File: config.mk
export PLATFORM = asap7
export DESIGN_NAME = store_buffer
export DESIGN_NICKNAME = d
export VERILOG_FILES = /design/src/rtl/store_buffer.sv
export SDC_FILE = /design/constraint.sdc
export NUM_CORES = 1
export LEC_CHECK = 0
export BUFFER_PORTS_ARGS = -buffer_cell BUFx2_ASAP7_75t_R
export CORE_MARGIN = 0.5
export CORE_UTILIZATION = 55
export CORNER = TC
export DETAILED_ROUTE_END_ITERATION = 8
export PLACE_DENSITY = 0.75
export SYNTH_ARGS = -nofsm -noshare
export SYNTH_HDL_FRONTEND = slang
export SYNTH_SLANG_ARGS = --single-unit
File: constraint.sdc
# times in ps, capacitances in fF
create_clock -name clk -period 831 [get_ports clk]
set_input_delay 207.75 -clock clk [delete_from_list [all_inputs] [get_ports clk]]
set_output_delay 207.75 -clock clk [all_outputs]
set_load 5 [all_outputs]
File: src/rtl/store_buffer.sv
// store_buffer: in-order posted-write FIFO of byte-masked word entries with a
// combinational load lookup that reports full-coverage hits or partial-overlap conflicts.
module store_buffer #(
   parameter int DEPTH  = 4,
   parameter int ADDR_W = 32,
   parameter int CNT_W  = 3
) (
   input  logic              clk,
   input  logic              reset,
   input  logic              st_valid,
   output logic              st_ready,
   input  logic [ADDR_W-1:0] st_addr,
   input  logic [31:0]       st_data,
   input  logic [1:0]        st_size,
   output logic              st_misaligned,
   input  logic              ld_valid,
   input  logic [ADDR_W-1:0] ld_addr,
   input  logic [1:0]        ld_size,
   output logic              ld_hit,
   output logic              ld_conflict,
   output logic [31:0]       ld_data,
   output logic              mem_req_valid,
   input  logic              mem_req_ready,
   output logic [ADDR_W-1:0] mem_req_addr,
   output logic [31:0]       mem_req_data,
   output logic [3:0]        mem_req_be,
   output logic [CNT_W-1:0]  count,
   output logic              empty
);
   localparam int PW = $clog2(DEPTH);

   function automatic logic [3:0] lane_be(input logic [1:0] size, input logic [1:0] a);
      return size == 2'b00 ? 4'b0001 << a : size == 2'b01 ? 4'b0011 << {a[1], 1'b0} : 4'b1111;
   endfunction

   function automatic logic is_aligned(input logic [1:0] size, input logic [1:0] a);
      return size == 2'b00 || (size == 2'b01 && !a[0]) || (size == 2'b10 && a == 2'b00);
   endfunction

   logic [ADDR_W-3:0] e_addr [DEPTH];
   logic [31:0]       e_data [DEPTH];
   logic [3:0]        e_be   [DEPTH];
   logic [DEPTH-1:0]  e_valid;
   logic [PW-1:0]     head, tail, idx;
   logic [31:0]       st_lane, y_data;
   logic [3:0]        ld_mask;
   logic              st_ok, push, pop, y_cover, any_ov, ov, ld_act;

   assign st_ok    = is_aligned(st_size, st_addr[1:0]);
   assign st_lane  = st_size == 2'b00 ? {24'b0, st_data[7:0]} << {st_addr[1:0], 3'b000} :
                     st_size == 2'b01 ? {16'b0, st_data[15:0]} << {st_addr[1], 4'b0000} : st_data;
   assign st_ready = count < CNT_W'(DEPTH);
   assign push     = st_valid & st_ready & st_ok;
   assign empty    = reset | (count == '0);
   assign mem_req_valid = !empty;
   assign pop      = mem_req_valid & mem_req_ready;
   assign mem_req_addr  = {e_addr[head], 2'b00};
   assign mem_req_data  = e_data[head];
   assign mem_req_be    = e_be[head];

   always_ff @(posedge clk) begin
      if (reset) begin
         head          <= '0;
         tail          <= '0;
         count         <= '0;
         e_valid       <= '0;
         st_misaligned <= 1'b0;
      end else begin
         st_misaligned <= st_valid & st_ready & !st_ok;
         if (push) begin
            e_addr[tail]  <= st_addr[ADDR_W-1:2];
            e_data[tail]  <= st_lane;
            e_be[tail]    <= lane_be(st_size, st_addr[1:0]);
            e_valid[tail] <= 1'b1;
            tail          <= tail + PW'(1);
         end
         if (pop) begin
            e_valid[head] <= 1'b0;
            head          <= head + PW'(1);
         end
         count <= count + CNT_W'(push) - CNT_W'(pop);
      end
   end

   // Walk oldest to youngest so the last overlapping entry seen is the youngest.
   always_comb begin
      ld_mask = lane_be(ld_size, ld_addr[1:0]);
      idx     = '0;
      ov      = 1'b0;
      any_ov  = 1'b0;
      y_cover = 1'b0;
      y_data  = '0;
      for (int i = 0; i < DEPTH; i++) begin
         idx = head + PW'(i);
         ov  = e_valid[idx] && e_addr[idx] == ld_addr[ADDR_W-1:2] && (e_be[idx] & ld_mask) != 4'b0;
         if (ov) begin
            any_ov  = 1'b1;
            y_cover = (e_be[idx] & ld_mask) == ld_mask;
            y_data  = e_data[idx];
         end
      end
      ld_act      = ld_valid & !reset & is_aligned(ld_size, ld_addr[1:0]);
      ld_hit      = ld_act & y_cover;
      ld_conflict = ld_act & any_ov & !y_cover;
      ld_data     = ld_hit ? y_data : 32'b0;
   end
endmodule

Word level (Yosys, flattened, before mapping)
Memories as Yosys holds them, arrays and structs flattened. A register that Yosys moved wholly into a read port is not among the register bits.
Index checks and enable logic that the tools add are counted.

cells by class
  mux-type cells = 43
  add/subtract/negate cells = 6
  shifts and indexed selects = 6
  bitwise gates (word level) = 17
  magnitude comparators = 8
  reductions and logical operators = 33
  equality and inequality tests = 12

operator list
  operator                                                            count
  two-way mux 32 bit                                                  7
  == test 30 bit                                                      4
  left shift 16 x 5 -> 32 bit                                         1
  left shift 8 x 5 -> 32 bit                                          1
  two-way mux 4 bit                                                   7
  bitwise AND 4 bit                                                   5
  two-way mux 1 bit                                                   17
  == test 4 bit                                                       4
  nonzero test 4 bit                                                  4
  < comparator 2 x 3 -> 1 bit (second input constant)                 5
  logical AND 1 bit                                                   14
  two-way mux 2 bit                                                   6
  bitwise AND 1 bit                                                   9
  binary-select mux 1 bit (select 2 bit)                              4
  zero test 2 bit                                                     4
  left shift 1 x 2 -> 4 bit (first input constant)                    2
  left shift 2 x 2 -> 4 bit (first input constant)                    2
  zero test 1 bit                                                     6
  adder 2 x 1 -> 2 bit (second input constant)                        2
  adder 2 bit (second input constant)                                 2
  demux 1 bit (select 2 bit)                                          2
  == test 2 x 1 -> 1 bit (second input constant)                      2
  == test 2 bit (second input constant)                               2
  greater-or-equal comparator 2 x 1 -> 1 bit (second input constant)  2
  other kinds (8)                                                     11

storage, ports and cells
  input bits = 105
  RAM bits = 264
  word-level logic and storage cells = 133
  flip-flop bits (word level) = 12
  output and inout port bits = 109
  memories = 3

memory list
  name    depth  width  rd ports  clocked after memory_dff  wr ports  line  text
  e_data  4      32     4         1                         1         41    logic [31:0] e_data [DEPTH];
  e_addr  4      30     4         1                         1         40    logic [ADDR_W-3:0] e_addr [DEPTH];
  e_be    4      4      4         1                         1         42    logic [3:0] e_be [DEPTH];

Longest topological paths before layout
Gate-level depths: netlist (run 1).

  depth after elaboration = 12
  mapped depth = 16
  mapped depth without buffers = 11

Worst setup path before layout (run 1)
OpenSTA, ideal clock, no wires.

  path kind = input to output
  start = input ld_addr[30]
  end = output ld_data[22]
  stages on the path = 11
  data arrival time = 584.2 ps
  path buffers = 2
  data required time = 623.2 ps
  path slack = 39.1 ps
  cells stage by stage = BUFx2 -> AND2x2 -> AO22x1 -> OR4x1 -> OR5x1 -> OR4x1 -> OA211x2 -> OA211x2 -> OAI21x1 -> BUFx4f -> AOI21x1

between the ends
  word-level cells in the longest chain between the ends = 9
  elaborated cells on any way between the ends = 22
  classes of those cells = eq/ne (4); mux (9); bitwise (1); reduce/logical (8)

RTL lines
  what                             line  text
  start, declared                  17    input logic [ADDR_W-1:0] ld_addr,
  == test 30 bit                   95    ov = e_valid[idx] && e_addr[idx] == ld_addr[ADDR_W-1:2] && (e_be[idx] & ld_mask) != 4'b0;
  logical AND 1 bit (2 in series)  95
  two-way mux 1 bit (4 in series)  96    if (ov) begin
  bitwise AND 1 bit                103   ld_hit = ld_act & y_cover;
  two-way mux 32 bit *             105   ld_data = ld_hit ? y_data : 32'b0;
  end, declared                    21    output logic [31:0] ld_data,

Every way passes the cells marked *; elsewhere a longest branch is shown, timed or not.

==> results of run 1 <==
placed cells by master (no fill, tap or decap), types with 7 or more instances in the layout:
master / instances
AO21x2: 10
DFFHQNx1: 274
AO222x2: 12
AOI22x1: 18
AO22x1: 31
BUFx2: 178
OA211x2: 228
AO221x1: 40
OA22x2: 13
NAND3x1: 7
BUFx12f: 20
OAI22x1: 15
NAND2x1: 370
OR3x1: 39
OA21x2: 314
AND3x1: 33
INVx1: 293
XNOR2x2: 53
OR2x2: 89
AND5x1: 9
OR4x1: 11
OA33x2: 7
AO211x2: 10
AOI211x1: 14
AND4x1: 24
AO32x1: 13
OAI21x1: 55
BUFx16f: 17
BUFx3: 105
NOR2x1: 123
AOI221x1: 8
AO21x1: 380
AND2x4: 13
AND2x2: 303
BUFx6f: 24
AOI21x1: 57
repair_timing:
item | 4_1_cts | 5_1_grt
setup buffers | 18 | 16
setup endpoints to repair | 34 | 34
hold buffers | 0 | 0
pin swaps | 8 | 18
resized for setup | 108 | 26
cloned | 9 | 2
per-stage QoR:
step,cell area [um^2],util,total power (uW),hold WS [ps]
after floorplan,351,-,2010,68.5
after global placement,362,0.574,2210,69.9
after detailed placement,362,0.574,2230,71.0
after CTS,377,0.597,2600,70.9
after global routing,380,0.601,2700,73.3
final,380,0.601,2640,71.2
power by group:
group          total, uW  switching, uW  internal [uW]
Clock                339            156            182
Combinational       1550            741            807
Sequential           753            143            610
cell families (layout without fill, tap and decap cells):
| kind of cell | after synthesis | count (layout) | synth area share |
|---|---|---|---|
| AO/OA/AOI/OAI | 1231 | 1231 | 0.384 |
| AND/OR/NAND/NOR | 1035 | 1035 | 0.264 |
| buffers and inverters | 564 | 670 | 0.0942 |
| flip-flops | 278 | 278 | 0.231 |
| XOR/XNOR | 57 | 57 | 0.0261 |
| adder cells (fa/ha/maj) | 2 | 2 | 0.000957 |
| other | 1 | 2 | 0.000125 |
per-layer routing:
| metal | global-route usage | share of wire |
|---|---|---|
| M6 | 0 | 0.0017 |
| M5 | 0.0364 | 0.034 |
| M4 | 0.0561 | 0.17 |
| M3 | 0.340 | 0.47 |
| M2 | 0.397 | 0.33 |
| M7 | 0 | 0 |
Yosys cell counts (2+ instances only):
master	instances	area (um^2)
OA211x2	228	26.6
OA222x2	3	0.525
BUFx2	247	18.0
OA21x2	314	32.0
INVx2	2	0.117
OR5x1	5	0.583
BUFx4f	5	0.583
NAND3x1	7	1.12
OAI22x1	15	2.19
OAI21x1	55	6.42
OA22x2	13	1.90
AOI221x1	8	1.63
BUFx3	13	1.14
AND2x2	316	27.6
AO211x2	10	2.33
AND4x1	24	2.45
AO22x1	31	4.07
AO21x1	390	34.1
AO33x2	2	0.292
AO222x2	12	2.10
AND3x1	33	2.89
OR3x1	39	3.41
AOI211x1	14	2.45
OA33x2	7	1.02
XNOR2x2	53	8.50
INVx1	295	12.9
AOI21x1	57	6.65
AO32x1	13	1.52
AND5x1	9	1.05
DFFHQNx1	278	81.1
XOR2x2	4	0.642
AO221x1	40	5.83
OR4x1	11	1.12
OR2x2	89	7.79
NOR3x1	6	0.962
NOR2x1	123	10.8
NAND2x1	373	32.6
AOI22x1	18	2.62
BUFx6f	2	0.292
cell type report:
cell class,count,area (um^2),share of cell area
Timing Repair Buffer,339,33.2,0.0873
Timing Repair inverter,2,0.175,0.000460
Multi-Input combinational cell,2325,237,0.625
Inverter,297,13.2,0.0347
Tie cell,2,0.0875,0.000230
Clock buffer,25,6.97,0.0183
Sequential cell,278,81.2,0.214
Tap cell,233,6.79,0.0179
Clock inverter,7,0.948,0.00249
registers in the layout, summed over array words and instances, names as in the netlist, named ones only:
register and cells:
e_be 16, e_data 128, tail 2, e_valid 4, count 3, head 2, e_addr 120, st_misaligned 1
worst max path at each step:
stage                 from     endpoint  depth (start not counted)
2_1_floorplan  ld_addr[30]  ld_data[22]                         11
3_3_place_gp    ld_addr[1]   ld_data[0]                         14
3_5_place_dp    ld_addr[1]  ld_data[12]                         14
4_1_cts            head[0]   ld_data[1]                         16
5_1_grt            head[1]   ld_data[1]                         14
6_report          register   ld_data[1]                         14
==> impl_metrics.tcl, run 1 <==
set metrics [dict create \
    die_x_um 26.2 \
    grt_pass1_wl_um 14900 \
    failed_checks "negative setup slack" \
    synth_area_um2 351 \
    yosysSeqAreaShare 0.231 \
    synth_ff_type "DFFHQNx1" \
    path_cells "BUFx10, AND2x4, AO21x1, OR3x1, AND5x1, OA211x2, AND4x1, OA211x2, OA211x2, OAI21x1, BUFx6f, BUFx6f, AOI21x1, BUFx3" \
    vias 30500 \
    relSlewSlack 0.0264 \
    synth_seq_cells 278 \
    clk_latency_ps 92 \
    grt_max_degree 162 \
    fin_ws_ps -25.2 \
    initial_core_util 0.555 \
    viasPerCell 8.70 \
    io_buffers 211 \
    firstDrtPassIters 4 \
    powerDensity_nw_per_um2 6950 \
    status "complete, but fails checks" \
    r2r_cells 6 \
    syn_avg_cell_area_um2 0.111 \
    fin_setup_tns_ps -679 \
    hold_class "reg -> reg" \
    wl_m2_um 3340 \
    worst_path_max_delay_cell "DFFHQNx3" \
    overflow 0 \
    finalNonFillerCells 3508 \
    worst-path-buf-inv 4 \
    drt_iter0_markers 846 \
    worst_slew_pin_slew_ps 312 \
    drc 0 \
    layout_min_cycle_time_ps 856 \
    tritoncts "done" \
    setup_viol 33 \
    gp_congestion 0.675 \
    dp_cells 3432 \
    dpl_worst_slack_ps 6.64 \
    path_class "reg -> out" \
    cp_top_family "compound AO/OA/AOI/OAI gates" \
    dieArea_um2 689 \
    yosys_warnings 1 \
    hold_depth 1 \
    hold_end "st_misaligned" \
    slew_viol_final 0 \
    clockBufferDepth 3 \
    diodes 0 \
    final_hold_viol_count 0 \
    crit_path_end_kind "output pin" \
    timing.rr.end "e_addr[1][6]" \
    hpwl_um 7120 \
    cp.required_ps 623 \
    drt-total-wl_um 10200 \
    grt_pass1_vias 26500 \
    n_fill_cell 3268 \
    ant_nets 0 \
    cts-htree-levels 1 \
    reg2reg_slack_ps 425 \
    peakVddDrop_v 0.00246 \
    critPathArrivalTime_ps 648 \
    period_share 1.03 \
    maxCapViolations 0 \
    slowest_delay_ps 73 \
    wl_per_cell_um 2.92 \
    skew_ps 8.90 \
    path_max_fanout 56 \
    nNetsFinal 3369 \
    track_usage 0.170 \
    p_leak_uw 0.384 \
    rsz0062_at_grt "true" \
    max_freq_mhz 1170 \
    r2r_start "count[2]" \
    critPathLaunchType "register" \
    hold_start "count[2]" \
    cp_common_cell "OA211x2" \
    root_buffer "BUFx8" \
    cts_buffers 18 \
    m3_length_um 4830 \
    clkTransAtPathRegs_ps 16 \
    area_growth_pct 8.40 \
    clock_sinks 278 \
    syn-instance-count 3168 \
    drive_above_1_share 0.442 \
    ys_types 43 \
    fp.dieH_um 26.2 \
    core-area_um2 632 \
    io_pins 214 \
    synth-async-reset-ratio 0 \
    route.m4.wl_um 1720 \
    rows 93 \
]
Power figures use the tool's default switching activity.
==> run 2, diff against run 1 <==
--- a/config.mk
+++ b/config.mk
@@ -5,12 +5,13 @@
 export SDC_FILE = /design/constraint.sdc
 export NUM_CORES = 1
 export LEC_CHECK = 0
+export ABC_AREA = 1
 export BUFFER_PORTS_ARGS = -buffer_cell BUFx2_ASAP7_75t_R
 export CORE_MARGIN = 0.5
 export CORE_UTILIZATION = 55
 export CORNER = TC
 export DETAILED_ROUTE_END_ITERATION = 8
-export PLACE_DENSITY = 0.75
+export PLACE_DENSITY = 0.74
 export SYNTH_ARGS = -nofsm -noshare
 export SYNTH_HDL_FRONTEND = slang
 export SYNTH_SLANG_ARGS = --single-unit
==> impl_metrics.tcl, run 2 <==
set metrics [dict create \
    regArea_um2 81.2 \
    largest_reg_flops 128 \
    combPwrFrac 0.610 \
    drc 0 \
    reg.largest.list "e_data: 128 flops, e_addr: 120 flops, e_be: 16 flops" \
    relSlewSlack 0.0362 \
    net-switching-power_uw 1410 \
    critPathArrivalTime_ps 721 \
    worst_slew_pin_slew_ps 308 \
    multi_input_comb_area_um2 295 \
    p_int_uw 1530 \
    synth_area_um2 411 \
    fin_ws_ps -97.8 \
    diodes 0 \
    gp_congestion 0.641 \
    drt-total-wl_um 11300 \
    path_class "reg -> out" \
    p_leak_uw 0.398 \
    nNetsFinal 4002 \
    firstDrtPassIters 4 \
    synth_ff_type "DFFHQNx1" \
    root_buffer "BUFx8" \
    powerDensity_nw_per_um2 6620 \
    yosys.area.top_type "DFFHQNx1" \
    final_core_util 0.596 \
    slew_viol_final 0 \
    tritoncts "done" \
    top_register "e_data" \
    crit_path_end_kind "output pin" \
    setup_viol 34 \
    route.m4.wl_um 1690 \
    max_freq_mhz 1080 \
    dieArea_um2 803 \
    synth_comb_area_leader "compound AO/OA/AOI/OAI gates" \
    io_pins 214 \
    status "complete, but fails checks" \
    yosys_warnings 1 \
    synthAdderAreaFrac 0.000816 \
    synth-compound-area-share 0.362 \
    switching_share 0.481 \
    synth-async-reset-ratio 0 \
    syn_avg_cell_area_um2 0.108 \
    cts_buffers 19 \
    drt_iter0_markers 586 \
    syn-instance-count 3808 \
    wl_per_cell_um 2.71 \
    vias 33500 \
    layout_common_cells "NOR2x1 (820), AO21x1 (454), NAND2x1 (454)" \
    n_fill_cell 4205 \
    yosysMostFrequentCell "NOR2x1" \
    final_hold_viol_count 0 \
    hold_class "reg -> reg" \
    yosys-top-cells-count "NOR2x1 (838), NAND2x1 (460), AO21x1 (454)" \
    clkTransAtPathRegs_ps 18 \
    ys_types 36 \
    period_share 1.12 \
    io_buffers 211 \
    rows 101 \
    cp.required_ps 623 \
    synth_area_leaders "DFFHQNx1 (20%), NOR2x1 (18%), OAI21x1 (10%)" \
    layout_min_cycle_time_ps 929 \
    grt_max_degree 73 \
    viasPerCell 8.06 \
    seqPwrFrac 0.274 \
    clock_sinks 278 \
    clockBufferDepth 3 \
    grt_pass1_wl_um 16200 \
    synth_simple_gate_area_frac 0.345 \
    fp.dieH_um 28.3 \
    overflow 0 \
    area_growth_pct 7.90 \
    hpwl_um 8100 \
    layout_commonest_cell "NOR2x1" \
    die_x_um 28.3 \
    path_max_fanout 58 \
    synth_seq_cells 278 \
    failed_checks "negative setup slack" \
    m3_length_um 5440 \
    initial_core_util 0.553 \
    clk_latency_ps 92 \
    yosysSeqAreaShare 0.197 \
    holdWs_ps 60.3 \
    rsz0062_at_grt "true" \
    critPathLaunchType "register" \
    finalPower_uw 2940 \
    peakVddDrop_v 0.00309 \
    maxCapViolations 0 \
    ant_nets 0 \
    cts-htree-levels 1 \
    cts_hold_buf 0 \
    wl_m2_um 3830 \
    grt_pass1_vias 28300 \
    drive_above_1_share 0.175 \
    skew_ps 8.25 \
    track_usage 0.160 \
    synth_xor_area_frac 0.00663 \
    highest_layer "M6" \
    core-area_um2 744 \
    pwr-share-clk 0.116 \
    fin_setup_tns_ps -3147 \
    synth_top_area_share 0.197 \
]
[run 2: cell types whose count changed after synthesis, sizes merged, moves of 36 or more]
cell | before | now
AND2 | 316 | 106
OA21 | 314 | 58
OAI21 | 55 | 359
AOI21 | 57 | 327
NOR2 | 123 | 847
OA211 | 228 | 3
NAND2 | 373 | 460
AO21 | 390 | 454
OA22 | 13 | 49
AOI211 | 14 | 50
OR2 | 89 | 13
NAND3 | 7 | 49
XNOR2 | 53 | 1
[run 2: per-layer routing]
| layer | global-route usage | up-vias |
|---|---|---|
| M4 | 0.0453 | 228 |
| M6 | 0 | 0 |
| M7 | 0 | - |
| M3 | 0.324 | 2521 |
| M5 | 0.0252 | 6 |
| M1 | - | 12700 |
| M2 | 0.385 | 18100 |
[run 2: power groups by stage]
stage | Clock [uW] | Sequential (uW) | Combinational, uW
final | 342 | 804 | 1790
after CTS | 342 | 802 | 1730
after floorplan | 0 | 786 | 1500
after global routing | 354 | 813 | 1860
after global placement | 0 | 815 | 1700
after detailed placement | 0 | 814 | 1710
[run 2: cell families (layout without fill, tap and decap cells)]
| logic type | count (synthesis) | after routing |
|---|---|---|
| simple gates | 1561 | 1561 |
| other cells | 1 | 2 |
| buf+inv | 599 | 699 |
| xor+xnor | 17 | 17 |
| fa+ha+maj | 2 | 2 |
| flops | 278 | 278 |
| compound gates | 1350 | 1350 |
[run 2: cell type report]
cell class | instances | share of cell area
inverters | 307 | 0.0307
tie cells | 2 | 0.000197
flip-flops and latches | 278 | 0.183
repair buffers | 358 | 0.0850
multi-input cells | 2930 | 0.666
clock buffers | 23 | 0.0147
clock inverters | 11 | 0.00414
well taps | 253 | 0.0166
[run 2: worst paths after layout]
check,slack (ps),to,from,depth (start not counted)
setup / recovery,-98,ld_data[10],head[0],19
hold / removal,60,e_data[2][0],e_data[2][0],1
setup reg to reg,447,e_data[1][4],count[2],6
hold reg to reg,60,e_data[2][0],e_data[2][0],1
[run 2: repair_timing]
action / CTS / global route
endpoints found under the setup margin: 34 / 34
pin swaps: 9 / 42
gates resized for setup: 48 / 127
gates cloned: 2 / 14
setup buffers: 12 / 26
[run 2: worst max-delay path, stage by stage, from the launching register on]
cell	delay, ps
DFFHQNx3	79
BUFx6f	27
BUFx24	28
NAND2x1	57
OAI21x1	32
NAND2x1	32
NAND3x1	15
OAI21x1	11
NOR2x1	16
NAND2x1	23
NOR3x1	30
NAND3x2	24
BUFx3	23
OAI21x1	11
AOI21x1	21
OAI21x1	14
BUFx6f	28
BUFx12f	29
NOR2x1	11
BUFx3	24
[run 2: stage by stage]
stage	cell area, um^2	cells	setup WS (ps)
2_1_floorplan	411	3809	84.5
3_3_place_gp	422	4075	8.44
3_5_place_dp	422	4075	9.31
4_1_cts	434	4123	-4.71
5_1_grt	443	4162	-47.7
6_report	443	4162	-97.8
==> run 3, diff against run 2 <==
--- a/config.mk
+++ b/config.mk
@@ -12,6 +12,7 @@
 export CORNER = TC
 export DETAILED_ROUTE_END_ITERATION = 8
 export PLACE_DENSITY = 0.74
+export SETUP_SLACK_MARGIN = 40.0
 export SYNTH_ARGS = -nofsm -noshare
 export SYNTH_HDL_FRONTEND = slang
 export SYNTH_SLANG_ARGS = --single-unit
==> impl_metrics.tcl, run 3 (synthesis results as in run 2) <==
set metrics [dict create \
    cts_buffers 19 \
    path_class "reg -> out" \
    setup.worst_path.end "ld_data[11]" \
    hold_class "reg -> reg" \
    cts_hold_buf 0 \
    maxCapViolations 0 \
    finalNonFillerCells 4183 \
    timing.rr.end "e_data[1][4]" \
    dp_cells 4075 \
    failed_checks "negative setup slack" \
    overflow 0 \
    fin_setup_tns_ps -1044 \
    wl_per_cell_um 2.77 \
    root_buffer "BUFx8" \
    die_x_um 28.3 \
    drc 0 \
    clk_latency_ps 93 \
    io_buffers 211 \
    drt-total-wl_um 11600 \
    layout_min_cycle_time_ps 866 \
    critPathArrivalTime_ps 659 \
    initial_core_util 0.553 \
    period_share 1.04 \
    layout_commonest_cell "NOR2x1" \
    slew_viol_final 0 \
    wl_m2_um 3850 \
    diodes 0 \
    core-area_um2 744 \
    p_leak_uw 0.413 \
    setup_viol 33 \
    rsz0062_at_grt "true" \
    cts-htree-levels 1 \
    r2r_start "count[2]" \
    ant_nets 0 \
    layout_common_cells "NOR2x1 (817), AO21x1 (454), NAND2x1 (448)" \
    drive_above_1_share 0.182 \
    grt_max_degree 73 \
    m3_length_um 5670 \
    peakVddDrop_v 0.00307 \
    rows 101 \
    max_freq_mhz 1150 \
    clkTransAtPathRegs_ps 17 \
    path_max_fanout 68 \
    cp.required_ps 623 \
    grt_pass1_vias 28800 \
    grt_pass1_wl_um 16900 \
    largest_reg_flops 128 \
    crit_path_end_kind "output pin" \
    skew_ps 8.54 \
    r2r_cells 6 \
    relSlewSlack 0.0954 \
    vias 33900 \
    final_hold_viol_count 0 \
    clock_sinks 278 \
    track_usage 0.168 \
    dieArea_um2 803 \
    drt_iter0_markers 655 \
    hpwl_um 8100 \
    reg2reg_slack_ps 453 \
    hold_start "e_data[2][7]" \
    finalPower_uw 2960 \
    gp_congestion 0.641 \
    clockBufferDepth 3 \
    hold_depth 1 \
    nNetsFinal 4023 \
    critPathLaunchType "register" \
    holdWs_ps 60.1 \
    fp.dieH_um 28.3 \
    area_growth_pct 9.33 \
    reg.largest.list "e_data: 128 flops, e_addr: 120 flops, e_be: 16 flops" \
    route.m4.wl_um 1780 \
    viasPerCell 8.11 \
    io_pins 214 \
    fin_ws_ps -35.4 \
    top_register "e_data" \
    status "complete, but fails checks" \
    worst_slew_pin_slew_ps 289 \
    firstDrtPassIters 7 \
    highest_layer "M6" \
    powerDensity_nw_per_um2 6590 \
    tritoncts "done" \
]
## run 3: cell types whose count changed in the layout (fill, tap and decap cells not counted), moves of 3 or more
| cell | change |
|---|---|
| BUFx6f | +11 |
| BUFx12f | +9 |
| BUFx3 | -7 |
| BUFx4f | +7 |
| NAND2x1 | -6 |
| NAND2x2 | +6 |
| BUFx16f | +3 |
| NOR2x1 | -3 |
| NOR2x2 | +3 |
## run 3: power by group
| group | switching, uW | internal [uW] |
|---|---|---|
| Combinational | 1080 | 738 |
| Sequential | 178 | 625 |
| Clock | 169 | 174 |
| Total | 1420 | 1540 |
## run 3: how the worst min path moves through the flow
stage                   endpoint  slack [ps]
floorplan           e_data[2][0]          57
global placement    e_data[2][7]          60
detailed placement  e_data[2][7]          59
CTS                 e_data[2][7]          60
global route        e_data[0][6]          63
finish              e_data[2][7]          60
## run 3: final cells by class
type	instances	area [um^2]
clock inverters	11	1.84
multi-input cells	2930	296
fillers	4139	294
tie cells	2	0.0875
clock buffers	23	6.53
flip-flops and latches	278	81.2
well taps	253	7.38
inverters	307	13.9
repair buffers	379	42.6
## run 3: critical path: stages, from the launching register on
cell      delay, ps
DFFHQNx3         77
BUFx10           45
AOI211x1         62
OAI21x1          23
NAND2x1          17
NOR2x1           14
NAND2x1          17
NOR2x1           13
NAND2x1          20
NOR3x1           30
NAND3x1          28
AOI21x1          19
OAI21x1          19
BUFx6f           28
BUFx4f           30
NOR2x1           11
BUFx3            25
## run 3: through the flow
step	cell area [um^2]	worst slack [ps]	utilization
5_1_grt	449	-43.1	0.604
6_report	449	-35.4	0.604
2_1_floorplan	411	84.5	-
3_3_place_gp	422	8.44	0.568
3_5_place_dp	422	9.31	0.568
4_1_cts	445	6.09	0.598
## run 3: layer usage
metal,vias up,global-route usage
M7,-,0
M4,240,0.0499
M1,12700,-
M3,2667,0.348
M2,18300,0.394
M6,0,0
M5,4,0.0248
## run 3: what timing repair did
item | 4_1_cts | 5_1_grt
pin swaps | 26 | 53
gates resized for setup | 164 | 81
endpoints found under the setup margin | 34 | 34
setup buffers | 38 | 13
cloned | 20 | 3
